--- config.mk ---
export PLATFORM = ihp-sg13g2
export DESIGN_NAME = ib_mul_acc
export DESIGN_NICKNAME = d
export VERILOG_FILES = /design/src/rtl/ib_mul_acc.sv
export SDC_FILE = /design/constraint.sdc
export NUM_CORES = 1
export LEC_CHECK = 0
export ABC_AREA = 1
export BUFFER_PORTS_ARGS = -buffer_cell sg13g2_buf_4
export CELL_PAD_IN_SITES_DETAIL_PLACEMENT = 0
export CELL_PAD_IN_SITES_GLOBAL_PLACEMENT = 1
export CORE_MARGIN = 20
export CORE_UTILIZATION = 43
export DETAILED_ROUTE_END_ITERATION = 7
export PLACE_DENSITY = 0.81
export SLEW_MARGIN = 20
export SYNTH_ARGS = -nofsm -noshare
export SYNTH_HDL_FRONTEND = slang
export SYNTH_SLANG_ARGS = --single-unit
--- constraint.sdc ---
create_clock -name i_clk -period 2.6 [get_ports i_clk]
set_input_delay 0.52 -clock i_clk [delete_from_list [all_inputs] [get_ports i_clk]]
set_output_delay 0.52 -clock i_clk [all_outputs]
set_load 0.1 [all_outputs]
--- src/rtl/ib_mul_acc.sv ---
// Accumulates a run of unsigned 16-bit products into a saturating ACC_W-bit sum.
// The run length is latched at start; the result is held until the downstream handshake.
module ib_mul_acc #(
  parameter int ACC_W = 24,
  parameter int CNT_W = 8
) (
  input  logic             i_clk,
  input  logic             i_rst,
  input  logic             i_start,
  input  logic [CNT_W-1:0] i_len,
  input  logic [15:0]      i_c,
  input  logic             i_c_valid,
  output logic             o_c_ready,
  output logic [ACC_W-1:0] o_acc,
  output logic             o_acc_valid,
  input  logic             i_acc_ready,
  output logic             o_ovf,
  output logic             o_busy
);

  typedef enum logic [1:0] {IDLE, ACC, DONE} state_t;

  state_t           state;
  state_t           state_nxt;
  // One extra bit so a zero length field can be held as 2^CNT_W.
  logic [CNT_W:0]   cnt;
  logic [ACC_W:0]   sum;
  logic             accept;
  logic             last;

  function automatic logic [ACC_W-1:0] sat_acc(input logic [ACC_W:0] s, input logic ovf_in);
    return (s[ACC_W] || ovf_in) ? {ACC_W{1'b1}} : s[ACC_W-1:0];
  endfunction

  function automatic logic [CNT_W:0] run_len(input logic [CNT_W-1:0] len);
    return (len == '0) ? {1'b1, {CNT_W{1'b0}}} : {1'b0, len};
  endfunction

  assign accept = (state == ACC) && i_c_valid;
  assign last   = (cnt == {{CNT_W{1'b0}}, 1'b1});
  assign sum    = {1'b0, o_acc} + (ACC_W+1)'(i_c);

  always_ff @(posedge i_clk or posedge i_rst) begin
    if (i_rst) state <= IDLE;
    else       state <= state_nxt;
  end

  always_comb begin
    state_nxt = state;
    case (state)
      IDLE:    if (i_start) state_nxt = ACC;
      ACC:     if (accept && last) state_nxt = DONE;
      DONE:    if (i_acc_ready) state_nxt = IDLE;
      default: state_nxt = IDLE;
    endcase
  end

  always_comb begin
    o_c_ready   = (state == ACC);
    o_acc_valid = (state == DONE);
    o_busy      = (state != IDLE);
  end

  always_ff @(posedge i_clk or posedge i_rst) begin
    if (i_rst) begin
      cnt   <= '0;
      o_acc <= '0;
      o_ovf <= 1'b0;
    end else if (state == IDLE && i_start) begin
      cnt   <= run_len(i_len);
      o_acc <= '0;
      o_ovf <= 1'b0;
    end else if (accept) begin
      cnt   <= cnt - 1'b1;
      o_acc <= sat_acc(sum, o_ovf);
      o_ovf <= o_ovf | sum[ACC_W];
    end
  end

endmodule

======== Word level (Yosys, flattened, before mapping) ========
Index checks and enable logic that the tools add are counted.
Widths: inputs -> output; s select.
word-level totals
  word-level logic and storage cells ...... 34
  output and inout port bits .............. 28
  bits of input ports ..................... 29
  register bits ........................... 36
operators by class
  multiplexer cells ....................... 12
  bitwise gates (word level) .............. 1
  add/subtract/negate cells ............... 2
  equality and inequality tests ........... 6
  reductions and logical operators ........ 9
operator list
  cell                 count
  $mux 24              3
  $mux 9               3
  $add 24x16->25       1
  $eq 9x1->1 const B   1
  $sub 9x1->9 const B  1
  $logic_not 8->1      1
  $mux 2               3
  $pmux 2 s3           1
  $ne 2x1->1 const B   2
  $reduce_bool 2->1    2
  $logic_and 1x1->1    3
  $reduce_and 3->1     1
  $eq 2x1->1 const B   1
  $eq 2x2->1 const B   1
  $logic_not 2->1      1
  $mux 1               2
  $ne 2x2->1 const B   1
  $logic_or 1x1->1     1
  $or 1x1->1           1

======== Depth between registers and ports, before layout ========
Gate-level depths: netlist of the first run.
  depth after elaboration ................. 5
  gate-level depth with buffers ........... 23
  depth with buffers taken out ............ 22

======== Worst setup path after synthesis of the first run ========
No wires, ideal clock.
  path type ............................... register to register
  start ................................... register o_acc[0]
  end ..................................... register o_acc[16]
  stages on the path, launching flop included .. 24
  required time ........................... 2,480 ps
  arrival time ............................ 2,064 ps
  clock period less this slack ............ 2,184 ps
  path slack .............................. 416 ps
  setup time .............................. 120 ps
  buffers on the path ..................... 1
  cells stage by stage .................... dfrbpq_1 nand2_2 o21ai_1 nand2_1 nand2_2 nand2_2 nand3_1 nand3_1 nand2_2 nand2_2 nand2_2 nand2_2 nand2_2 nand2_2 nand2_2 nand3_1 nand2_2 nand3_1 nor3_2 nor2b_2 buf_8 nand2_2 nand2_2 nand2_2
between the ends
  cells in the longest elaborated chain, start to end .. 5
ends and longest elaborated chain
  element                 RTL line  text
  start, declared         14        output logic [ACC_W-1:0] o_acc,
  start signal, assigned  75        o_acc <= sat_acc(sum, o_ovf);
  $add 24x16->25 (*)      41        assign sum = {1'b0, o_acc} + (ACC_W+1)'(i_c);
  $logic_or 1x1->1        32        return (s[ACC_W] || ovf_in) ? {ACC_W{1'b1}} : s[ACC_W-1:0];
  $mux 24 (*)             32
  $mux 24 (*)             73        end else if (accept) begin
  $mux 24 (*)             69        end else if (state == IDLE && i_start) begin
Every way passes the cells marked *; elsewhere a longest branch is shown, timed or not. The select of a mux whose other input is x is not followed.
A chain may end at the register's enable or synchronous reset.

======== Worst setup path in the final report of the first run ========
  start ................................... input i_c[0]
  end ..................................... register o_acc[19]
between the ends
  cells in the longest elaborated chain, start to end .. 5
ends and longest elaborated chain
  element             RTL line  text
  start, declared     11        input logic [15:0] i_c,
  $add 24x16->25 (*)  41
  $logic_or 1x1->1    32
  $mux 24 (*)         32
  $mux 24 (*)         73
  $mux 24 (*)         69
Marks and branches as above.

==> metrics.md, run 1 <==
| Metric | Value |
|---|---|
| Run status | complete, no violations |
| Root buf cell | buf_4 |
| Logic pwr share | about half |
| CP arrival | between 2 and 2.5 ns |
| Critical Path Fanout Max | 7 |
| Metal4 routed WL | approximately 52 um |
| Die width | approximately 140 um |
| Clk sinks | 36 |
| Multiplexer share of the synthesized area | 0% |
| Compound-Gate Fraction of Synth Area | between 6 and 7% |
| Initial antenna violation count | 0 |
| Wl on Metal2 | approximately 5000 um |
| Distinct cells, synth | 29 |
| Max Fclk | 0.4509 GHz |
| # port buffers | 56 |
| CTS max path bufs | 2 |
| Setup TNS | 0 ns |
| Tapcells | 0 |
| Hold Vio Cnt, Final | 0 |
| Syn avg cell area | 13.14 sq um |
| Row Count | 27 |
| Fraction of the yosys area taken by sequential cells | between 30% and 40% |
| Worst Path Class, Setup | input port to flop |
| Leak Pwr | roughly 0.34 uW |
| Global-route wire length before repair | ~15000 um |
| Most frequent cells in the layout | nand2_1 (86), nand2_2 (68), buf_4 (66), dfrbpq_1 (36), inv_1 (34) |
| Worst skew pair latency | ~0.23 ns |
| P_int | approximately 1600 uW |
| Fraction of layout cells with a size suffix above 1 | a little under a third |
| Metal3 wire length | just under 4000 um |
| H-tree depth | 3 |
| Routability Congestion | slightly above 0.5 |
| Dominant synthesized flop cell | dfrbpq_1 |
| Drt via density | 5.446 |
| Simple-gate share of the synthesized area | 43.38% |
| Routed WL | between 9000 and 10000 um |
| Yosys warnings | 1 |
| Vias in the first global route | 2467 |
| Yosys reg bits | 36 |
| Synthesized cell area | between 4000 and 5000 sq um |
| Worst-Margin Slew | 0.2755 ns |
| Chip height | between 100 and 150 um |
| Worst Hold Class | flop to flop |
| Starting Density | between 40% and 50% |
| Net Count, Synth | 389 |
| Clock slew at reported path FFs | approximately 0.04 ns |
| Worst hold path depth | 2 |
| Number of detailed-route iterations in the first pass | 4 |
| NetSw | about 1300 uW |
| Total grt overflow | 0 |
| Crit share post-route | between 80% and 90% |
| Synth-to-Final Area Change | 20.29% |
| Xor and xnor area share after synthesis | under 10% |
| Largest net degree at the start of global routing | 9 |
| R2r setup slk | a little under 0.5 ns |
| Setup Buffers After CTS | 0 |
| Overall Global Routing Usage | under 10% |
| Max Clock Skew | around 0.011 ns |
| Worst setup SP type | input port |
| Rel. slew slack | about nine tenths |
| Largest family of logic cells by synthesized area | simple AND/OR/NAND/NOR gates |
| Post-route antenna net violation count | 0 |
| Final setup vio count | 0 |
| Hold-fix buffers at CTS | 0 |
| DP HPWL | approximately 7300 um |
| Commonest non-fill, non-tap cell in the layout | nand2_1 |
| Flop pwr share | between 30% and 40% |
| Area share of the largest cell type after synthesis | between 30 and 40% |
| Largest area contributor in the netlist | dfrbpq_1 |
| Synth area leaders | dfrbpq_1 (37%), nand2_2 (16%), nand2_1 (13%) |
| Post-route minimum period | between 2 and 2.5 ns |
| Pins over their slew limit | 0 |
| Final Util | a little over half |
| Crit path required time | 2.71 ns |
| Max layer used | Metal4 |
| DR DRC count | 0 |
| Instance count of the mapped netlist | between 300 and 400 |
| Worst ir drop on vdd | ~6.5 mV |
| I/O pins | 57 |
| Cell depth of the worst flop-to-flop path | 23 |
| Worst setup EP type | flop |
| Vias | 2391 |
| Max_cap viols | 0 |
| Ant diodes | 0 |
| Max-fanout violation count | 0 |
| Routed len/inst | 20.51 um |
| Die Area | between 20000 and 25000 sq um |
| CTS buffer count | 9 |
| Initial drt markers | between 100 and 150 |
| Core area | around 11000 sq um |
| CTS tree | built |
| Resized Gates After CTS | 0 |
| Clock power frac | 9.3% |
| P per Cell Area | just over 500 nW/um^2 |
| Switching Fraction | between 40% and 50% |
| RSZ-0062 raised after global routing | false |
| # nets final | between 400 and 500 |
## critical path, cell delays in order
cell and delay (ns):
buf_4 0.07, nand2_2 0.06, o21ai_1 0.14, nand2_1 0.09, nand2_2 0.05, nand2_2 0.05, nand3_1 0.06, nand3_1 0.10
nand2_2 0.07, nand2_2 0.05, nand2_2 0.05, nand2_2 0.06, nand2_2 0.05, nand2_2 0.05, nand2_2 0.05, nand3_1 0.09
nand2_2 0.09, nand3_1 0.16, nor3_2 0.11, nor2b_2 0.10, buf_1 0.15, nand2_1 0.05, nand2_1 0.05, nand2_1 0.04
## stage by stage
step	instance area (sq um)	setup slack (ns)	instances	hold slack, ns	total power [uW]
6_report	5690	0.3821	439	0.2950	2908
2_1_floorplan	4730	0.4160	360	0.2656	2312
4_1_cts	5690	0.3902	439	0.2946	2932
5_1_grt	5690	0.1943	439	0.3208	3081
3_5_place_dp	5538	0.1537	426	0.2830	2657
3_3_place_gp	5538	0.2159	426	0.2822	2644
## power groups by stage
stage	Clock [uW]	Combinational (uW)	Sequential (uW)
6_report	271	1490	1140
3_3_place_gp	0	1490	1150
4_1_cts	279	1500	1150
2_1_floorplan	0	804	1510
5_1_grt	302	1610	1170
3_5_place_dp	0	1500	1160
## cell type report
| type | instances | area (sq um) |
|---|---|---|
| Timing Repair Buffer | 74 | 952.6 |
| Clock inverter | 4 | 21.77 |
| Multi-Input combinational cell | 286 | 2658 |
| Clock buffer | 9 | 130.6 |
| Fill cell | 641 | 4990 |
| Inverter | 30 | 163.3 |
| Sequential cell | 36 | 1764 |
## cell usage after synthesis, drive strengths merged (2+ instances only)
library cell and n:
a21oi 20, a22oi 2, buf 6, dfrbpq 36, dlygate4sd2 2, inv 30, nand2 154, nand2b 9
nand3 15, nand4 3, nor2 28, nor2b 7, nor3 6, nor4 2, o21ai 11, or2 5
xnor2 9, xor2 10
## metal layers
metal / GRT usage, % / vias up
Metal1: - / 1314
Metal2: 15.63 / 1059
Metal3: 9.310 / 18
Metal4: 0 / 0
Metal5: 0 / -
## flip-flops by register name (all words and copies together), names as in the netlist
register / cells
cnt: 9
o_acc: 24
o_ovf: 1
state: 2
## cells by family (layout without fill, tap and decap cells)
logic type / Yosys count / count (layout)
simple gates: 232 / 232
compound gates: 35 / 35
flops: 36 / 36
buf+inv: 38 / 117
xor+xnor: 19 / 19
## worst paths after layout
| path | startpoint | end |
|---|---|---|
| min | cnt[4]$_DFFE_PP0P_ | cnt[4]$_DFFE_PP0P_ |
| min reg2reg | cnt[4]$_DFFE_PP0P_ | cnt[4]$_DFFE_PP0P_ |
| max reg2reg | o_acc[0]$_DFFE_PP0P_ | o_acc[19]$_DFFE_PP0P_ |
| min in group asynchronous | i_rst | o_acc[11]$_DFFE_PP0P_ |
| max | i_c[0] | o_acc[19]$_DFFE_PP0P_ |
| max in group asynchronous | i_rst | cnt[2]$_DFFE_PP0P_ |
Note: power is estimated with default switching activity, not from simulation.
==> inputs of run 2 (changes only) <==
--- a/config.mk
+++ b/config.mk
@@ -9,7 +9,7 @@
 export BUFFER_PORTS_ARGS = -buffer_cell sg13g2_buf_4
 export CELL_PAD_IN_SITES_DETAIL_PLACEMENT = 0
 export CELL_PAD_IN_SITES_GLOBAL_PLACEMENT = 1
-export CORE_MARGIN = 20
+export CORE_MARGIN = 25
 export CORE_UTILIZATION = 43
 export DETAILED_ROUTE_END_ITERATION = 7
 export PLACE_DENSITY = 0.81
==> metrics.md, run 2 (synthesis gave the netlist of run 1 again) <==
| Metric | Value |
|---|---|
| Tapcells | 0 (unchanged) |
| Overall Global Routing Usage | 5.443% (was 6.045%) |
| Max-fanout violation count | 0 (unchanged) |
| Routability Congestion | 0.5026 (was 0.5160) |
| Top Registers | o_acc: 24 flops, cnt: 9 flops, state: 2 flops (unchanged) |
| Total grt overflow | 0 (unchanged) |
| Worst setup EP type | flop (unchanged) |
| Worst skew pair latency | 0.23 ns (about the same) |
| Setup TNS | 0 ns (unchanged) |
| Die Area | 23990 sq um (was 20990 sq um) |
| Max Fclk | 0.4499 GHz (was 0.4509 GHz) |
| H-tree depth | 3 (unchanged) |
| Max Clock Skew | 0.003039 ns (was 0.01087 ns) |
| Chip height | 154.9 um (was 144.9 um) |
| # port buffers | 56 (unchanged) |
| Run status | complete, no violations (unchanged) |
| Worst-Margin Slew | 0.2655 ns (was 0.2755 ns) |
| Placed cells | 425 (was 426) |
| Core area | 10630 sq um (was 10680 sq um) |
| Starting Density | 44.50% (was 44.29%) |
| Clock slew at reported path FFs | 0.04 ns (about the same) |
| DR DRC count | 0 (unchanged) |
| Resized Gates After CTS | 0 (unchanged) |
| Drt via density | 5.406 (was 5.446) |
| Routed WL | 9009 um (was 9003 um) |
| Worst Path Class, Setup | input port to flop (unchanged) |
| Fraction of layout cells with a size suffix above 1 | 31.28% (was 31.44%) |
| Critical Path Fanout Max | 7 (unchanged) |
| CTS tree | built (unchanged) |
| Leak Pwr | 0.3379 uW (was 0.3426 uW) |
| Vias | 2368 (was 2391) |
| Hold WS | 0.2947 ns (was 0.2950 ns) |
| Fin cells | 438 (was 439) |
| Hold Vio Cnt, Final | 0 (unchanged) |
| CP arrival | 2.33 ns (about the same) |
| Fin worst setup slack | 0.3774 ns (was 0.3821 ns) |
| Largest reg by FF count | o_acc (unchanged) |
| Root buf cell | buf_4 (unchanged) |
| P per Cell Area | 511.2 nW/um^2 (was 511.1 nW/um^2) |
| Final Util | 53.39% (was 53.28%) |
| Worst Hold Class | flop to flop (unchanged) |
| Initial drt markers | 180 (was 122) |
| Post-route minimum period | 2.223 ns (was 2.218 ns) |
| Max_cap viols | 0 (unchanged) |
| CTS max path bufs | 2 (unchanged) |
| Ant diodes | 0 (unchanged) |
| Initial antenna violation count | 0 (unchanged) |
| Final setup vio count | 0 (unchanged) |
| Pins over their slew limit | 0 (unchanged) |
| Max FFs per register | 24 (unchanged) |
| Synth-to-Final Area Change | 19.98% (was 20.29%) |
| Post-route antenna net violation count | 0 (unchanged) |
| Worst setup SP type | input port (unchanged) |
| Clk sinks | 36 (unchanged) |
| Largest net degree at the start of global routing | 9 (unchanged) |
| Commonest non-fill, non-tap cell in the layout | nand2_1 (unchanged) |
| Global-route wire length before repair | 14900 um (was 14540 um) |
| Dpl ws | 0.1397 ns (was 0.1537 ns) |
| Row Count | 27 (unchanged) |
| Crit share post-route | 85.48% (was 85.30%) |
| Setup Buffers After CTS | 0 (unchanged) |
| CTS buffer count | 9 (unchanged) |
| # nets final | 465 (was 466) |
| Number of detailed-route iterations in the first pass | 4 (unchanged) |
| DP HPWL | 7466 um (was 7322 um) |
| Die width | 154.9 um (was 144.9 um) |
| Rel. slew slack | 89.41% (was 89.01%) |
| Worst ir drop on vdd | 7.349 mV (was 6.459 mV) |
| RSZ-0062 raised after global routing | false (unchanged) |
| I/O pins | 57 (unchanged) |
| Routed len/inst | 20.57 um (was 20.51 um) |
| Vias in the first global route | 2419 (was 2467) |
| Crit path required time | 2.71 ns (about the same) |
| Hold-fix buffers at CTS | 0 (unchanged) |
| Most frequent cells in the layout | nand2_1 (86), nand2_2 (68), buf_4 (65), dfrbpq_1 (36), inv_1 (34) (was nand2_1 (86), nand2_2 (68), buf_4 (66), dfrbpq_1 (36), inv_1 (34)) |
## run 2: critical path, stage by stage
cell and delay [ns]:
buf_4 0.07, nand2_2 0.06, o21ai_1 0.14, nand2_1 0.09, nand2_2 0.05, nand2_2 0.05, nand3_1 0.06, nand3_1 0.09
nand2_2 0.06, nand2_2 0.05, nand2_2 0.04, nand2_2 0.05, nand2_2 0.05, nand2_2 0.05, nand2_2 0.04, nand3_1 0.09
nand2_2 0.09, nand3_1 0.16, nor3_2 0.11, nor2b_2 0.09, buf_1 0.17, nand2_2 0.05, nand2_2 0.05, nand2_2 0.04
## run 2: final timing paths
check | slack, ns | from | cells past startpoint | to
max | 0.38 | i_c[0] | 24 | o_acc[18]$_DFFE_PP0P_
min | 0.29 | cnt[4]$_DFFE_PP0P_ | 2 | cnt[4]$_DFFE_PP0P_
max reg2reg | 0.48 | o_acc[0]$_DFFE_PP0P_ | 23 | o_acc[18]$_DFFE_PP0P_
min reg2reg | 0.29 | cnt[4]$_DFFE_PP0P_ | 2 | cnt[4]$_DFFE_PP0P_
max in group asynchronous | 1.50 | i_rst | 4 | o_ovf$_DFFE_PP0P_
min in group asynchronous | 0.63 | i_rst | 2 | o_acc[13]$_DFFE_PP0P_
## run 2: layout make-up
class | instances | area [sq um]
clock buffers | 9 | 130.6
clock inverters | 4 | 21.77
fillers | 647 | 4955
inverters | 30 | 163.3
multi-input cells | 286 | 2658
flip-flops and latches | 36 | 1764
repair buffers | 73 | 938.0
## run 2: per-layer routing
| layer | GRT usage (%) | vias up | wire length [um] | share of wire [%] |
|---|---|---|---|---|
| Metal1 | - | 1317 | - | - |
| Metal3 | 7.403 | 39 | 3552 | 39 |
| Metal2 | 15.24 | 1012 | 5228 | 58 |
| Metal4 | 0.07628 | 0 | 228 | 2.5 |
| Metal5 | 0 | - | 0 | 0 |
## run 2: power by group
group | internal (uW) | total (uW) | switching, uW
sequential | 1030 | 1140 | 117
clock | 131 | 261 | 129
combinational | 491 | 1500 | 1010
## run 2: stage by stage
stage          power, uW  instance area (sq um)
6_report            2901                   5675
5_1_grt             3088                   5675
4_1_cts             2927                   5675
3_5_place_dp        2661                   5523
3_3_place_gp        2646                   5523
2_1_floorplan       2312                   4730
==> inputs of run 3 (changes only) <==
--- a/config.mk
+++ b/config.mk
@@ -13,6 +13,7 @@
 export CORE_UTILIZATION = 43
 export DETAILED_ROUTE_END_ITERATION = 7
 export PLACE_DENSITY = 0.81
+export RECOVER_POWER = 50
 export SLEW_MARGIN = 20
 export SYNTH_ARGS = -nofsm -noshare
 export SYNTH_HDL_FRONTEND = slang
==> metrics.md, run 3 (synthesis gave the netlist of run 1 again) <==
| Metric | Value |
|---|---|
| Synth-to-Final Area Change | 17.84% (was 19.98%) |
| Chip height | 154.9 um (unchanged) |
| Global-route wire length before repair | 14900 um (unchanged) |
| Cell depth of the worst flop-to-flop path | 23 (unchanged) |
| I/O pins | 57 (unchanged) |
| Worst Setup EP | o_acc[18]$_DFFE_PP0P_ (unchanged) |
| Drt via density | 5.384 (was 5.406) |
| Routed len/inst | 20.58 um (was 20.57 um) |
| Largest net degree at the start of global routing | 9 (unchanged) |
| Number of detailed-route iterations in the first pass | 4 (unchanged) |
| Die Area | 23990 sq um (unchanged) |
| R2R Path Start | o_acc[0]$_DFFE_PP0P_ (unchanged) |
| Initial drt markers | 138 (was 180) |
| Placed cells | 425 (unchanged) |
| Initial antenna violation count | 0 (unchanged) |
| Largest reg by FF count | o_acc (unchanged) |
| Seq. cell area | 1764 sq um (unchanged) |
| Clk sinks | 36 (unchanged) |
| Overall Global Routing Usage | 5.443% (unchanged) |
| CP arrival | 2.34 ns (was 2.33 ns) |
| Worst skew pair latency | 0.23 ns (about the same) |
| Max_cap viols | 0 (unchanged) |
| Total power | 2850 uW (was 2901 uW) |
| Crit path required time | 2.71 ns (about the same) |
| Post-route minimum period | 2.226 ns (was 2.223 ns) |
| Vias in the first global route | 2419 (unchanged) |
| Root buf cell | buf_4 (unchanged) |
| Run status | complete, no violations (unchanged) |
| Crit share post-route | 85.61% (was 85.48%) |
| Top Registers | o_acc: 24 flops, cnt: 9 flops, state: 2 flops (unchanged) |
| CTS buffer count | 9 (unchanged) |
| Tapcells | 0 (unchanged) |
| Setup Buffers After CTS | 0 (unchanged) |
| # port buffers | 56 (unchanged) |
| Routed WL | 9014 um (was 9009 um) |
| Fraction of layout cells with a size suffix above 1 | 27.85% (was 31.28%) |
| DP HPWL | 7466 um (unchanged) |
| Dpl ws | 0.1397 ns (unchanged) |
| RSZ-0062 raised after global routing | false (unchanged) |
| H-tree depth | 3 (unchanged) |
| Routability Congestion | 0.5026 (unchanged) |
| CTS max path bufs | 2 (unchanged) |
| Setup TNS | 0 ns (unchanged) |
| Vias | 2358 (was 2368) |
| Leak Pwr | 0.3409 uW (was 0.3379 uW) |
| Pins over their slew limit | 0 (unchanged) |
| DR DRC count | 0 (unchanged) |
| CTS tree | built (unchanged) |
| Worst ir drop on vdd | 8.952 mV (was 7.349 mV) |
| Ant diodes | 0 (unchanged) |
| # nets final | 465 (unchanged) |
| Rel. slew slack | 82.01% (was 89.41%) |
| Crit path launch | i_c[0] (unchanged) |
| Max Fclk | 0.4492 GHz (was 0.4499 GHz) |
| Clock slew at reported path FFs | 0.04 ns (about the same) |
| Worst Path Class, Setup | input port to flop (unchanged) |
| Core area | 10630 sq um (unchanged) |
| Max Clock Skew | 0.003089 ns (was 0.003039 ns) |
| Total grt overflow | 0 (unchanged) |
| Area of the multi-input gates | 2658 sq um (unchanged) |
| Max-fanout violation count | 0 (unchanged) |
| Final setup vio count | 0 (unchanged) |
| Worst r2r dst | o_acc[18]$_DFFE_PP0P_ (unchanged) |
| Critical Path Fanout Max | 7 (unchanged) |
| Hold WS | 0.2945 ns (was 0.2947 ns) |
| Die width | 154.9 um (unchanged) |
| Fin cells | 438 (unchanged) |
| R2r setup slk | 0.48 ns (about the same) |
| Worst Hold Class | flop to flop (unchanged) |
| Hold-fix buffers at CTS | 0 (unchanged) |
| Worst setup EP type | flop (unchanged) |
| Post-route antenna net violation count | 0 (unchanged) |
| Hold Vio Cnt, Final | 0 (unchanged) |
| Most frequent cells in the layout | nand2_1 (86), nand2_2 (68), buf_4 (50), dfrbpq_1 (36), inv_1 (34) (was nand2_1 (86), nand2_2 (68), buf_4 (65), dfrbpq_1 (36), inv_1 (34)) |
| Row Count | 27 (unchanged) |
| Max FFs per register | 24 (unchanged) |
| Fin worst setup slack | 0.3740 ns (was 0.3774 ns) |
| Resized Gates After CTS | 0 (unchanged) |
| Fillers | 653 (was 647) |
| Commonest non-fill, non-tap cell in the layout | nand2_1 (unchanged) |
| Worst-Margin Slew | 0.4510 ns (was 0.2655 ns) |
| Worst setup SP type | input port (unchanged) |
| Starting Density | 44.50% (unchanged) |
| P per Cell Area | 511.3 nW/um^2 (was 511.2 nW/um^2) |
-- run 3: cell count changes in the layout (fill, tap and decap cells not counted) --
cell | before | now
buf_1 | 16 | 30
dlygate4sd2_1 | 0 | 1
buf_4 | 65 | 50
-- run 3: how the worst min path moves through the flow --
| stage | from | slack, ns | cells after the start | endpoint |
|---|---|---|---|---|
| after floorplan | cnt[4]$_DFFE_PP0P_ | 0.27 | 2 | cnt[4]$_DFFE_PP0P_ |
| after global placement | cnt[4]$_DFFE_PP0P_ | 0.28 | 2 | cnt[4]$_DFFE_PP0P_ |
| after detailed placement | cnt[4]$_DFFE_PP0P_ | 0.28 | 2 | cnt[4]$_DFFE_PP0P_ |
| after CTS | cnt[4]$_DFFE_PP0P_ | 0.30 | 2 | cnt[4]$_DFFE_PP0P_ |
| after global routing | cnt[4]$_DFFE_PP0P_ | 0.31 | 2 | cnt[4]$_DFFE_PP0P_ |
| final | cnt[4]$_DFFE_PP0P_ | 0.29 | 2 | cnt[4]$_DFFE_PP0P_ |
-- run 3: worst max-delay path: stages --
cell and delay (ns):
buf_4 0.07, nand2_2 0.06, o21ai_1 0.14, nand2_1 0.09
nand2_2 0.05, nand2_2 0.05, nand3_1 0.06, nand3_1 0.09
nand2_2 0.06, nand2_2 0.05, nand2_2 0.04, nand2_2 0.05
nand2_2 0.05, nand2_2 0.05, nand2_2 0.04, nand3_1 0.09
nand2_2 0.09, nand3_1 0.16, nor3_2 0.11, nor2b_2 0.10
buf_1 0.17, nand2_2 0.05, nand2_2 0.05, nand2_2 0.04
-- run 3: per-stage QoR --
stage	instance area [sq um]	util (%)
final	5574	52.43
after global placement	5523	51.95
after global routing	5574	52.43
after detailed placement	5523	51.95
after floorplan	4730	-
after CTS	5675	53.39
-- run 3: layout make-up --
class / count / share of cell area, %
Multi-Input combinational cell: 286 / 47.69
Sequential cell: 36 / 31.64
Timing Repair Buffer: 73 / 15.01
Inverter: 30 / 2.930
Clock buffer: 9 / 2.344
Clock inverter: 4 / 0.3906
-- run 3: where the power goes --
group,internal (uW),switching [uW]
clock,131,129
combinational,446,1000
sequential,1030,113
-- run 3: metal layers --
layer   GRT usage, %  vias up  part of all wire [%]  wire (um)
Metal5             0        -                     0          0
Metal1             -     1315                     -          -
Metal4       0.07628        0                   2.1        189
Metal2         15.24     1009                    58       5251
Metal3         7.403       34                    40       3573
